<file path="src/rtl/seq_mult_pkg.sv">
// Shared types and helpers for the sequential multiplier/scaler.
// Holds the FSM state type, a counter-width helper and an elaboration guard.
`ifndef SEQ_MULT_PKG_SV
`define SEQ_MULT_PKG_SV

// Stops elaboration when NUM is not a multiple of DEN.
`define SEQ_MULT_CHECK_DIV(NUM, DEN, MSG) \
  if (((NUM) % (DEN)) != 0) begin : g_div_check \
    $error(MSG); \
  end

package seq_mult_pkg;

  typedef enum logic [1:0] {
    ST_IDLE = 2'd0,
    ST_RUN  = 2'd1,
    ST_DONE = 2'd2
  } state_e;

  // Number of bits needed to hold values 0..value-1 (minimum 1).
  function automatic int clog2(input int value);
    int r;
    r = 0;
    for (int i = 0; i < 32; i++) begin
      if ((1 << r) < value) r = r + 1;
    end
    if (r == 0) r = 1;
    return r;
  endfunction

endpackage

`endif

</file>
<file path="src/rtl/mult_pp_step.sv">
// One radix-2^BPC step: adds mcand * digit, shifted left by shamt, to the accumulator.
// Purely combinational; the digit width is the only thing that changes with radix.
module mult_pp_step #(
  parameter int A_W   = 8,
  parameter int BPC   = 1,
  parameter int ACC_W = 17,
  parameter int SH_W  = 4
) (
  input  logic [A_W-1:0]   mcand,
  input  logic [BPC-1:0]   digit,
  input  logic [SH_W-1:0]  shamt,
  input  logic [ACC_W-1:0] acc_in,
  output logic [ACC_W-1:0] acc_out
);

  logic [ACC_W-1:0] term [BPC];
  logic [ACC_W-1:0] pp;

  // One shifted copy of mcand per digit bit; their sum is mcand * digit.
  for (genvar gi = 0; gi < BPC; gi++) begin : g_term
    assign term[gi] = digit[gi] ? (ACC_W'(mcand) << gi) : '0;
  end

  always_comb begin
    pp = '0;
    for (int i = 0; i < BPC; i++) begin
      pp = pp + term[i];
    end
  end

  assign acc_out = acc_in + (pp << shamt);

endmodule

</file>
<file path="src/rtl/seq_mult_scaler.sv">
// Sequential unsigned multiplier with valid/ready on both sides and an optional
// round-half-up right shift of the product.
module seq_mult_scaler
  import seq_mult_pkg::*;
#(
  parameter int A_W       = 8,
  parameter int B_W       = 8,
  parameter int BPC       = 1,
  parameter int OUT_SHIFT = 0,
  localparam int OUT_W    = A_W + B_W - OUT_SHIFT
) (
  input  logic             clk,
  input  logic             reset,
  input  logic             in_valid,
  output logic             in_ready,
  input  logic [A_W-1:0]   a,
  input  logic [B_W-1:0]   b,
  output logic             out_valid,
  input  logic             out_ready,
  output logic [OUT_W-1:0] result,
  output logic             busy
);

  localparam int N     = B_W / BPC;
  localparam int ACC_W = A_W + B_W + 1;
  localparam int CNT_W = clog2(N + 1);
  localparam int SH_W  = clog2(B_W + 1);

  localparam logic [CNT_W-1:0] CNT_LOAD = CNT_W'(N);
  localparam logic [SH_W-1:0]  SH_STEP  = SH_W'(BPC);
  // Half an output LSB; zero when no shift is applied.
  localparam logic [ACC_W-1:0] RND_ADD  = (ACC_W'(1) << OUT_SHIFT) >> 1;

  `SEQ_MULT_CHECK_DIV(B_W, BPC, "seq_mult_scaler: BPC must divide B_W")

  if (OUT_SHIFT < 0 || OUT_SHIFT > A_W + B_W - 1) begin : g_shift_check
    $error("seq_mult_scaler: OUT_SHIFT out of range");
  end

  state_e           state_q, state_d;
  logic [A_W-1:0]   mcand_q, mcand_d;
  logic [B_W-1:0]   mplier_q, mplier_d;
  logic [ACC_W-1:0] acc_q, acc_d;
  logic [CNT_W-1:0] cnt_q, cnt_d;
  logic [SH_W-1:0]  shamt_q, shamt_d;
  logic [OUT_W-1:0] result_q, result_d;
  logic [ACC_W-1:0] acc_next;

  mult_pp_step #(
    .A_W   (A_W),
    .BPC   (BPC),
    .ACC_W (ACC_W),
    .SH_W  (SH_W)
  ) u_pp_step (
    .mcand   (mcand_q),
    .digit   (mplier_q[BPC-1:0]),
    .shamt   (shamt_q),
    .acc_in  (acc_q),
    .acc_out (acc_next)
  );

  always_comb begin
    state_d  = state_q;
    mcand_d  = mcand_q;
    mplier_d = mplier_q;
    acc_d    = acc_q;
    cnt_d    = cnt_q;
    shamt_d  = shamt_q;
    result_d = result_q;
    case (state_q)
      ST_IDLE: begin
        if (in_valid) begin
          mcand_d  = a;
          mplier_d = b;
          acc_d    = '0;
          cnt_d    = CNT_LOAD;
          shamt_d  = '0;
          state_d  = ST_RUN;
        end
      end
      ST_RUN: begin
        acc_d    = acc_next;
        mplier_d = mplier_q >> BPC;
        cnt_d    = cnt_q - CNT_W'(1);
        shamt_d  = shamt_q + SH_STEP;
        // Last digit: the rounded product is captured from the final sum directly.
        if (cnt_q == CNT_W'(1)) begin
          result_d = OUT_W'((acc_next + RND_ADD) >> OUT_SHIFT);
          state_d  = ST_DONE;
        end
      end
      ST_DONE: begin
        if (out_ready) state_d = ST_IDLE;
      end
      default: state_d = ST_IDLE;
    endcase
  end

  always_ff @(posedge clk) begin
    if (!reset) begin
      state_q  <= ST_IDLE;
      mcand_q  <= '0;
      mplier_q <= '0;
      acc_q    <= '0;
      cnt_q    <= '0;
      shamt_q  <= '0;
      result_q <= '0;
    end else begin
      state_q  <= state_d;
      mcand_q  <= mcand_d;
      mplier_q <= mplier_d;
      acc_q    <= acc_d;
      cnt_q    <= cnt_d;
      shamt_q  <= shamt_d;
      result_q <= result_d;
    end
  end

  assign in_ready  = (state_q == ST_IDLE);
  assign out_valid = (state_q == ST_DONE);
  assign busy      = (state_q != ST_IDLE);
  assign result    = result_q;

endmodule

</file>
<file path="config.mk">
export PLATFORM = ihp-sg13g2
export DESIGN_NAME = seq_mult_scaler
export DESIGN_NICKNAME = d
export VERILOG_FILES = /design/src/rtl/seq_mult_pkg.sv /design/src/rtl/mult_pp_step.sv /design/src/rtl/seq_mult_scaler.sv
export SDC_FILE = /design/constraint.sdc
export NUM_CORES = 1
export LEC_CHECK = 0
export BUFFER_PORTS_ARGS = -buffer_cell sg13g2_buf_2
export CORE_MARGIN = 20
export CORE_UTILIZATION = 45
export DETAILED_ROUTE_END_ITERATION = 8
export RECOVER_POWER = 25
export SLEW_MARGIN = 0
export SYNTH_ARGS = -nofsm -noshare
export SYNTH_HDL_FRONTEND = slang
export SYNTH_SLANG_ARGS = --single-unit
</file>
<file path="constraint.sdc">
create_clock -name clk -period 6 [get_ports clk]
set_input_delay 0.6 -clock clk [delete_from_list [all_inputs] [get_ports clk]]
set_output_delay 0.6 -clock clk [all_outputs]
set_load 0.01 [all_outputs]
</file>
# Word level (Yosys, flattened, before mapping)
# Cells that the tools add are included.
# classes
n_shift	1
n_reduce_logical	7
n_eq_ne	6
n_mux	13
addsub	3
# ops
op	n
case mux 17 bit (2 select lines)	1
adder 17 bit	1
2-to-1 mux 17 bit	1
<< shifter 17 x 4 -> 17 bit	1
2-to-1 mux 8 bit	2
case mux 4 bit (2 select lines)	2
case mux 8 bit (2 select lines)	1
2-to-1 mux 4 bit	2
2-to-1 mux 2 bit	3
case mux 2 bit (3 select lines)	1
AND reduction 2 bit	3
adder 4 x 1 -> 4 bit, second input constant	1
equality test 4 x 1 -> 1 bit, second input constant	1
!= test 2 bit, second input constant	2
nonzero test 2 bit	2
subtractor 4 x 1 -> 4 bit, second input constant	1
AND reduction 3 bit	1
equality test 2 x 1 -> 1 bit, second input constant	1
equality test 2 bit, second input constant	1
logical NOT 2 bit	1
!= test 2 x 1 -> 1 bit, second input constant	1
# totals
inputBits	20
output_inout_bits	19
word_cells	37
reg_bits	59

# Logic depth before layout (Yosys ltp)
# Gate-level depths: netlist of run 1.
# logic_depth
ltp_word	4
ltp_mapped	15
ltp_nobuf	12

# Hierarchy
# A second synthesis of run 1 with hierarchy kept.
# unflattened
cells_unflattened	531
area_unflattened_um2	7675.6
# by_module_without_submodules
module	instances	area_per_inst_um2	seq_area_each_um2	cells_per_inst
seq_mult_scaler	1	4773.0	2890.3	264
mult_pp_step	1	2902.6	0.0	267

# Worst setup path after synthesis of run 1
# OpenSTA, ideal clock, no wires.
# synth_path
path_type	register to register
from	register shamt_q[1]
to	register result_q[15], in the netlist result[15]
setup_time_ns	0.126
synth_period_minus_slack_ns	2.086
t_arrival_ns	1.961
setup_slack_ns	3.914
path_stages_with_launch	14
required_time_ns	5.874
path_buffers	1
path_cell_list	dfrbpq_1 -> buf_16 -> mux2_2 -> mux4_1 -> and3_1 -> nor4_2 -> nand3_1 -> nor2_2 -> a21o_2 -> a22oi_1 -> or2_1 -> a221oi_1 -> or3_1 -> nand3_1
# synth_between
elab_chain_len	2
# synth_rtl
item	line_no	rtl
start, declared	seq_mult_scaler.sv:45	logic [SH_W-1:0] shamt_q, shamt_d;
start signal, assigned	seq_mult_scaler.sv:114	shamt_q <= shamt_d;
<< shifter 17 x 4 -> 17 bit	mult_pp_step.sv:31	assign acc_out = acc_in + (pp << shamt);
adder 17 bit	mult_pp_step.sv:31	
end signal, assigned	seq_mult_scaler.sv:115	result_q <= result_d;
end, declared	seq_mult_scaler.sv:46	logic [OUT_W-1:0] result_q, result_d;
# Every way passes these cells.
# A chain may end at the register's enable or synchronous reset.

# Worst setup path after layout of run 1
# Ends and elaborated chain as after synthesis.

==> results.json, run 1 <==
{
  "violations": "fanout limit",
  "skew_ps": 4.77,
  "slew_headroom_pct": 81.4,
  "route.detailed.drc": 0,
  "tightest_slew_ps": 467,
  "antenna_found_initial": 0,
  "tns_ps": 0,
  "cts.clk_slew.worst_paths_ps": 30,
  "finalHoldViolations": 0,
  "wire_per_inst_um": 22.7,
  "start_kind": "flip-flop",
  "ys_top_cells_by_area": "dfrbpq_1 37%, nor2_1 7.6%, a21oi_1 5.5%",
  "path_max_fanout": 7,
  "numCtsBuffers": 17,
  "yosysTopAreaCellShare_pct": 36.9,
  "leakage_nw": 506,
  "insertedDiodeCount": 0,
  "die_y_um": 171,
  "finalCritPeriodShare_pct": 41.3,
  "antenna_left": 0,
  "hold_buffers": 0,
  "clk_latency_ps": 330,
  "p_sw_share_pct": 19.3,
  "avgViaCountPerCell": 5.95,
  "grt_pass1_wl_um": 23900,
  "hpwl_um": 11600,
  "die-area_um2": 29200,
  "synth_warnings": 1,
  "p_sw_uw": 185,
  "min_path_type": "flip-flop to flip-flop",
  "rows": 33,
  "ys_seq_elements": 58,
  "cts_tree": "done",
  "core_um2": 16300,
  "p_total_uw": 960,
  "status": "finished with violations",
  "grt_setup_unrepaired": "false",
  "postCtsSetupRepairBufs": 0,
  "finalCriticalPeriod_ps": 2480,
  "irDropWorstVdd_v": 0.00162,
  "crit_required_ps": 6210,
  "track_usage_pct": 7.17,
  "drv_fanout": 1,
  "p_comb_share_pct": 8.8,
  "max_cap_viol_count": 0,
  "crit_path_end_kind": "flip-flop",
  "yosys.area.top_type": "dfrbpq_1",
  "cts-resized-gates": 0,
  "vias": 3928,
  "fmax_mhz": 404,
  "p_seq_share_pct": 57.0,
  "portBuffers": 38,
  "taps": 0,
  "path_class": "flip-flop to flip-flop",
  "syn_area_um2": 7690,
  "setup_viol": 0,
  "area_growth_pct": 12.1,
  "finalWeightedCongestion": 0.509,
  "final_nets": 676,
  "intPower_uw": 775,
  "worstPathArrival_ps": 2690,
  "io_pins": 39,
  "start_util_pct": 47.2,
  "synth_area_per_cell_um2": 13.9,
  "drt_pre_antenna_iters": 4,
  "cts_buffer_depth": 2,
  "wl_um": 15000,
  "grt_pass1_vias": 3841,
  "grt-ovfl-total": 0,
  "postSynthCellCount": 552,
  "p_per_area_nw_per_um2": 111,
  "cts-root-buf": "buf_4",
  "clock_sinks": 58,
  "yosysSeqAreaShare_pct": 36.9,
  "fp.dieW_um": 171,
  "drv_slew": 0,
  "utilization_pct": 52.9,
  "drt_iter0_drc": 150,
  "power_frac_clock_pct": 34.2,
  "htreeDepth": 4,
  "yosysUniqueCellTypes": 38,
  "layout-drive-gt1-share_pct": 7.42,
  "grt_max_degree": 17
}
-- per-stage QoR --
stage / instance area (um^2) / hold slack, ps / cells / setup WS, ps
floorplan: 8100 / 281 / 609 / 3910
global placement: 8220 / 285 / 637 / 3630
detailed placement: 8220 / 295 / 637 / 3570
CTS: 8650 / 305 / 660 / 3560
global route: 8620 / 318 / 660 / 3340
finish: 8620 / 297 / 660 / 3520
-- metal layers --
metal	part of all wire, %	vias to the layer above	routed length (um)	global-route usage [%]
Metal1	-	2086	-	-
Metal2	54	1740	8130	18.6
Metal3	43	102	6390	11.0
Metal4	3.1	0	458	0
Metal5	0	-	0	0
-- flip-flops by register name, indices dropped and copies added, names as in the netlist --
| signal | flops |
|---|---|
| shamt_q | 4 |
| mplier_q | 8 |
| cnt_q | 4 |
| state_q | 2 |
| result | 16 |
| acc_q | 16 |
| mcand_q | 8 |
-- cell usage after synthesis, drive strengths merged --
cell     n
nor2    82
nand4    6
o21ai   40
and3     6
nand2b  13
or4      3
mux2    13
a221oi   6
dfrbpq  58
a21o    11
nor2b    8
or2      4
and2    14
nand3   30
a21oi   49
nand3b   7
tiehi    1
nand2   54
or3      4
mux4     3
inv     25
a22oi   22
xor2     7
and4     3
nor3    10
nor4     6
xnor2   20
buf     47
-- layout make-up --
| cell class | instances | area, um^2 |
|---|---|---|
| Clock inverter | 6 | 32.7 |
| Multi-Input combinational cell | 421 | 4210 |
| Fill cell | 985 | 7670 |
| Timing Repair Buffer | 75 | 586 |
| Inverter | 25 | 136 |
| Sequential cell | 58 | 2840 |
| Tie cell | 58 | 421 |
| Clock buffer | 17 | 392 |
-- kinds of logic after synthesis --
family / after synthesis / synth area share, %
xor+xnor: 27 / 5.10
other cells: 1 / 0.0944
mux: 16 / 4.58
buf+inv: 72 / 8.21
compound gates: 128 / 16.7
flops: 58 / 36.9
simple gates: 250 / 28.4
-- power groups by stage --
stage / logic [mW] / clock network [mW] / registers (mW)
floorplan: 0.0683 / 0 / 0.550
global placement: 0.0821 / 0 / 0.552
detailed placement: 0.0832 / 0 / 0.553
CTS: 0.0836 / 0.335 / 0.548
global route: 0.0944 / 0.355 / 0.549
finish: 0.0841 / 0.328 / 0.548
-- worst max-delay path, cell delays in order, from the launching register on --
cell and delay, ps:
dfrbpq_1 200, buf_1 190, mux2_1 270, mux4_1 280, and3_1 130, nor4_2 140
nand3_1 140, nor2_2 90, a21o_2 110, a22oi_1 120, or2_1 140, a221oi_1 290
nand4_1 190, nand3_1 70
-- placed cells by master, fill, tap and decap left out, types with 6 or more instances in the layout --
cell / synthesis / layout
nor2_1: 81 / 81
dfrbpq_1: 58 / 58
tiehi: 1 / 58
nand2_1: 54 / 54
buf_1: 33 / 52
a21oi_1: 47 / 47
o21ai_1: 40 / 40
inv_1: 25 / 31
nand3_1: 30 / 30
buf_2: 5 / 23
a22oi_1: 22 / 22
xnor2_1: 20 / 20
buf_8: 2 / 16
and2_1: 14 / 14
nand2b_1: 13 / 13
mux2_1: 12 / 12
a21o_1: 10 / 10
nor3_1: 9 / 9
nor2b_1: 8 / 8
nand3b_1: 7 / 7
xor2_1: 7 / 7
and3_1: 6 / 6
a221oi_1: 6 / 6
nand4_1: 6 / 6
-- final timing paths --
path | startpoint | slack, ps | cells after the start | end
hold reg to reg | result[13] | 300 | 2 | result[13]
hold / removal | result[13] | 300 | 2 | result[13]
setup reg to reg | shamt_q[1] | 3520 | 13 | result[15]
setup / recovery | shamt_q[1] | 3520 | 13 | result[15]
Power figures use the tool's default switching activity.
==> run 2: changes to the inputs <==
--- a/config.mk
+++ b/config.mk
@@ -5,6 +5,7 @@
 export SDC_FILE = /design/constraint.sdc
 export NUM_CORES = 1
 export LEC_CHECK = 0
+export ABC_AREA = 1
 export BUFFER_PORTS_ARGS = -buffer_cell sg13g2_buf_2
 export CORE_MARGIN = 20
 export CORE_UTILIZATION = 45
==> constraint.sdc (replaced) <==
create_clock -name clk -period 2.6 [get_ports clk]
set_input_delay 0.26 -clock clk [delete_from_list [all_inputs] [get_ports clk]]
set_output_delay 0.26 -clock clk [all_outputs]
set_load 0.01 [all_outputs]
==> results.json, run 2 <==
{
  "status": "finished with violations",
  "violations": "fanout limit",
  "grt_pass1_vias": 3241,
  "synth.most_common_cell": "nand2_1",
  "hold_depth": 2,
  "yosys.area.top_type": "dfrbpq_1",
  "slew_headroom_pct": 86.0,
  "fill_cells": 829,
  "final_cell_mix": "76 x nand2_1, 67 x a21oi_1, 58 x dfrbpq_1, 58 x tiehi, 57 x inv_1",
  "final_nets": 609,
  "finalCritPeriodShare_pct": 89.0,
  "final_common_cell": "nand2_1",
  "cts.clk_slew.worst_paths_ps": 30,
  "postSynthCellCount": 466,
  "seq_area_um2": 2840,
  "grt-ovfl-total": 0,
  "max_cap_viol_count": 0,
  "crit_path_max_incr_delay_ps": 210,
  "hpwl_um": 9130,
  "path_max_fanout": 7,
  "skew_ps": 4.63,
  "avgViaCountPerCell": 5.38,
  "syn_area_um2": 6480,
  "fmax_mhz": 432,
  "cts_buffer_depth": 2,
  "portBuffers": 38,
  "p_per_area_nw_per_um2": 303,
  "route.detailed.drc": 0,
  "leakage_nw": 432,
  "min_path_type": "input pin to flip-flop",
  "yosysTopAreaCellShare_pct": 43.9,
  "ff2ff_path_depth": 25,
  "insertedDiodeCount": 0,
  "cts-resized-gates": 0,
  "synth-main-ff-cell": "dfrbpq_1",
  "yosysSeqAreaShare_pct": 43.9,
  "postCtsSetupRepairBufs": 0,
  "wire_per_inst_um": 19.3,
  "numCtsBuffers": 17,
  "ys_top_cells_by_area": "dfrbpq_1 44%, a21oi_1 9.4%, nand2_1 8.5%",
  "setup_viol": 0,
  "grt_setup_unrepaired": "false",
  "cts-root-buf": "buf_4",
  "yosysUniqueCellTypes": 36,
  "critical_path_depth": 25,
  "crit_path_end_kind": "flip-flop",
  "area_growth_pct": 17.0,
  "irDropWorstVdd_v": 0.00594,
  "finalHoldViolations": 0,
  "tns_ps": 0,
  "rows": 31,
  "start_util_pct": 46.2,
  "die-area_um2": 25600,
  "wl_um": 11400,
  "synth_common_cells": "76 x nand2_1, 67 x a21oi_1, 58 x dfrbpq_1",
  "finalCriticalPeriod_ps": 2310,
  "track_usage_pct": 6.40,
  "drv_slew": 0,
  "core_um2": 14000,
  "htreeDepth": 4,
  "path_common_cell": "nand2_2",
  "critPathBufInv": 1,
  "finalWeightedCongestion": 0.502,
  "io_pins": 39,
  "synth_area_per_cell_um2": 13.9,
  "drv_fanout": 1,
  "worstPathArrival_ps": 2530,
  "cts_tree": "done",
  "clock_sinks": 58,
  "synth_warnings": 1,
  "fp.dieW_um": 160,
  "path_class": "flip-flop to flip-flop",
  "crit_required_ps": 2820,
  "grt_pass1_wl_um": 19000,
  "critical-path-slowest-cell": "dfrbpq_1",
  "layout-drive-gt1-share_pct": 12.1,
  "multi_input_area_um2": 3030,
  "ys_seq_elements": 58,
  "grt_max_degree": 17,
  "antenna_left": 0,
  "drt_iter0_drc": 142,
  "taps": 0,
  "die_y_um": 160,
  "worst_path_dominant_cell_family": "simple AND/OR/NAND/NOR gates",
  "antenna_found_initial": 0,
  "clk_latency_ps": 340,
  "tightest_slew_ps": 352,
  "vias": 3189,
  "hold_buffers": 0,
  "drt_pre_antenna_iters": 4,
  "start_kind": "flip-flop",
  "fin_hold_ws_ps": 81.6
}
run 2: kinds of logic (layout without fill, tap and decap cells):
| logic type | count (synthesis) | after routing | share of synthesized area, % |
|---|---|---|---|
| xor+xnor | 13 | 13 | 2.91 |
| other cells | 1 | 58 | 0.112 |
| simple gates | 190 | 190 | 24.9 |
| mux | 3 | 3 | 0.841 |
| flops | 58 | 58 | 43.9 |
| compound gates | 124 | 124 | 18.2 |
| buf+inv | 77 | 147 | 9.13 |
run 2: final cells by class:
class | count | share of cell area, %
clock inverters | 6 | 0.431
clock buffers | 17 | 5.17
flip-flops and latches | 58 | 37.5
multi-input cells | 330 | 40.0
tie cells | 58 | 5.56
repair buffers | 70 | 7.24
inverters | 54 | 4.05
run 2: final timing paths:
kind,endpoint,slack (ps),from
min reg2reg,acc_q[6],300,acc_q[6]
min,cnt_q[1],80,in_valid
max reg2reg,acc_q[15],290,mplier_q[0]
max,acc_q[15],290,mplier_q[0]
run 2: where the power goes:
group | switching (mW) | total, mW | internal (mW)
Sequential | 0.0262 | 1.31 | 1.29
Combinational | 0.155 | 0.236 | 0.0816
Clock | 0.270 | 0.741 | 0.470
run 2: routing by layer:
layer | part of all wire, % | track usage [%] | wire, um
Metal2 | 56 | 16.6 | 6440
Metal3 | 42 | 9.84 | 4780
Metal4 | 1.9 | 0 | 221
Metal5 | 0.0087 | 0 | 1
run 2: stage by stage:
step	instance area (um^2)	total power [mW]	setup slack [ps]	util, %	std cells
6_report	7570	2.29	285	54.1	593
4_1_cts	7610	2.32	303	54.3	593
3_3_place_gp	7180	1.56	401	51.3	570
2_1_floorplan	6890	1.50	652	-	523
5_1_grt	7570	2.39	56.5	54.1	593
3_5_place_dp	7180	1.57	323	51.3	570
run 2: worst reg2reg max path, stage delays in order, from the launching register on:
cell and delay (ps):
dfrbpq_1 210, buf_1 160, nand3_1 120, nand2_2 70
nand3_1 100, nor2_1 110, a21oi_2 60, o21ai_1 170
nand2_2 80, nand2_2 50, nand2_2 50, nand2_2 50
nand2_2 50, nand3_1 70, nand3_1 100, nand2_2 60
nand2_2 50, nand2_2 40, nand3_1 100, nand2_2 50
nand3_1 130, nand2_2 70, nand2_2 50, nand2_2 40
nand3_1 90, a21oi_2 70
==> run 3: changes to the inputs <==
--- a/config.mk
+++ b/config.mk
@@ -5,7 +5,7 @@
 export SDC_FILE = /design/constraint.sdc
 export NUM_CORES = 1
 export LEC_CHECK = 0
-export ABC_AREA = 1
+export ABC_AREA = 0
 export BUFFER_PORTS_ARGS = -buffer_cell sg13g2_buf_2
 export CORE_MARGIN = 20
 export CORE_UTILIZATION = 45
==> results.json, run 3 (synthesis gave the netlist of run 1 again) <==
{
  "fin_hold_ws_ps": 102,
  "slew_headroom_pct": 83.1,
  "fp.dieW_um": 171,
  "hold_buffers": 0,
  "p_total_mw": 2.21,
  "vias": 4035,
  "wire_per_inst_um": 22.5,
  "core_um2": 16300,
  "max_cap_viol_count": 0,
  "numCtsBuffers": 17,
  "wl_um": 15000,
  "start_kind": "flip-flop",
  "taps": 0,
  "layout-drive-gt1-share_pct": 7.67,
  "tightest_slew_ps": 425,
  "min_path_type": "input pin to flip-flop",
  "route.detailed.drc": 0,
  "start_util_pct": 47.2,
  "finalWeightedCongestion": 0.511,
  "cts_buffer_depth": 2,
  "leakage_nw": 499,
  "crit_required_ps": 2810,
  "ff2ff_path_depth": 15,
  "antenna_found_initial": 0,
  "die_y_um": 171,
  "p_seq_share_pct": 57.2,
  "cts.clk_slew.worst_paths_ps": 30,
  "p_per_area_nw_per_um2": 255,
  "insertedDiodeCount": 0,
  "final_nets": 681,
  "irDropWorstVdd_v": 0.00224,
  "violations": "fanout limit",
  "grt_pass1_wl_um": 24600,
  "hpwl_um": 11800,
  "crit_path_end_kind": "flip-flop",
  "cts-root-buf": "buf_4",
  "finalCriticalPeriod_ps": 2380,
  "status": "finished with violations",
  "track_usage_pct": 7.31,
  "p_sw_uw": 423,
  "p_sw_share_pct": 19.1,
  "finalCritPeriodShare_pct": 91.5,
  "avgViaCountPerCell": 6.07,
  "skew_ps": 5.38,
  "clock_sinks": 58,
  "grt_max_degree": 17,
  "drv_fanout": 1,
  "hold_depth": 3,
  "path_max_fanout": 7,
  "grt_pass1_vias": 4055,
  "final_cell_mix": "81 x nor2_1, 58 x dfrbpq_1, 58 x tiehi",
  "grt-ovfl-total": 0,
  "area_growth_pct": 12.6,
  "path_class": "flip-flop to flip-flop",
  "portBuffers": 38,
  "critical-path-slowest-cell": "a221oi_1",
  "power_frac_clock_pct": 34.1,
  "drt_pre_antenna_iters": 4,
  "io_pins": 39,
  "fmax_mhz": 420,
  "intPower_mw": 1.79,
  "antenna_left": 0,
  "rows": 33,
  "tns_ps": 0,
  "die-area_um2": 29200,
  "htreeDepth": 4,
  "critPathBufInv": 3,
  "drt_iter0_drc": 179,
  "cp_cell_sequence": "buf_1 > buf_1 > mux4_1 > nand2_1 > a21o_1 > a22oi_1 > a221oi_1 > buf_2 > nor2_2 > a21o_2 > a22oi_1 > or2_1 > a221oi_1 > nand4_1 > nand3b_1",
  "worst_path_dominant_cell_family": "compound AO/OA/AOI/OAI gates",
  "p_comb_share_pct": 8.7,
  "grt_setup_unrepaired": "false",
  "worstPathArrival_ps": 2590,
  "critical_path_depth": 15,
  "finalHoldViolations": 0,
  "fill_cells": 1014,
  "cts_tree": "done",
  "setup_viol": 0,
  "crit_path_max_incr_delay_ps": 300,
  "final_common_cell": "nor2_1",
  "drv_slew": 0,
  "clk_latency_ps": 330
}
==> run 3: per-stage QoR <==
step           instances  setup slack [ps]  instance area [um^2]  utilization, %
2_1_floorplan        609               514                  8100               -
3_3_place_gp         639               301                  8240            50.6
3_5_place_dp         639               188                  8240            50.6
4_1_cts              662               169                  8660            53.2
5_1_grt              665              12.2                  8660            53.2
6_report             665               221                  8660            53.2
==> run 3: routing by layer <==
layer | track usage [%] | vias up | wire length, um
Metal5 | 0 | - | 30
Metal4 | 0.173 | 4 | 840
Metal3 | 11.1 | 136 | 6260
Metal2 | 18.9 | 1794 | 7860
Metal1 | - | 2101 | -
==> run 3: timing repair <==
action                                  4_1_cts  5_1_grt
setup buffers                                 0        3
resized for setup                             0        1
endpoints found under the setup margin        0        4
==> run 3: final timing paths <==
| path | to | slack (ps) | startpoint |
|---|---|---|---|
| max | acc_q[15] | 220 | shamt_q[1] |
| min | mcand_q[3] | 100 | a[3] |
| max reg2reg | acc_q[15] | 220 | shamt_q[1] |
| min reg2reg | result[5] | 290 | result[5] |
==> run 3: area by class of cell <==
cell class | instances | area, um^2 | area share, %
Tie cell | 58 | 421 | 4.86
Timing Repair Buffer | 80 | 624 | 7.21
Sequential cell | 58 | 2840 | 32.8
Clock inverter | 6 | 32.7 | 0.377
Inverter | 25 | 136 | 1.57
Clock buffer | 17 | 392 | 4.52
Multi-Input combinational cell | 421 | 4210 | 48.7
==> run 3: power by group through the flow <==
stage	clock network, mW	registers [mW]	logic, mW
after global routing	0.822	1.27	0.218
final	0.755	1.27	0.192
after CTS	0.778	1.27	0.192
after global placement	0	1.28	0.188
after detailed placement	0	1.28	0.191
after floorplan	0	1.27	0.157
==> run 3: worst min-delay path, cell delays in order <==
cell	delay (ps)
buf_2	60
nand2_1	30
a21oi_1	40
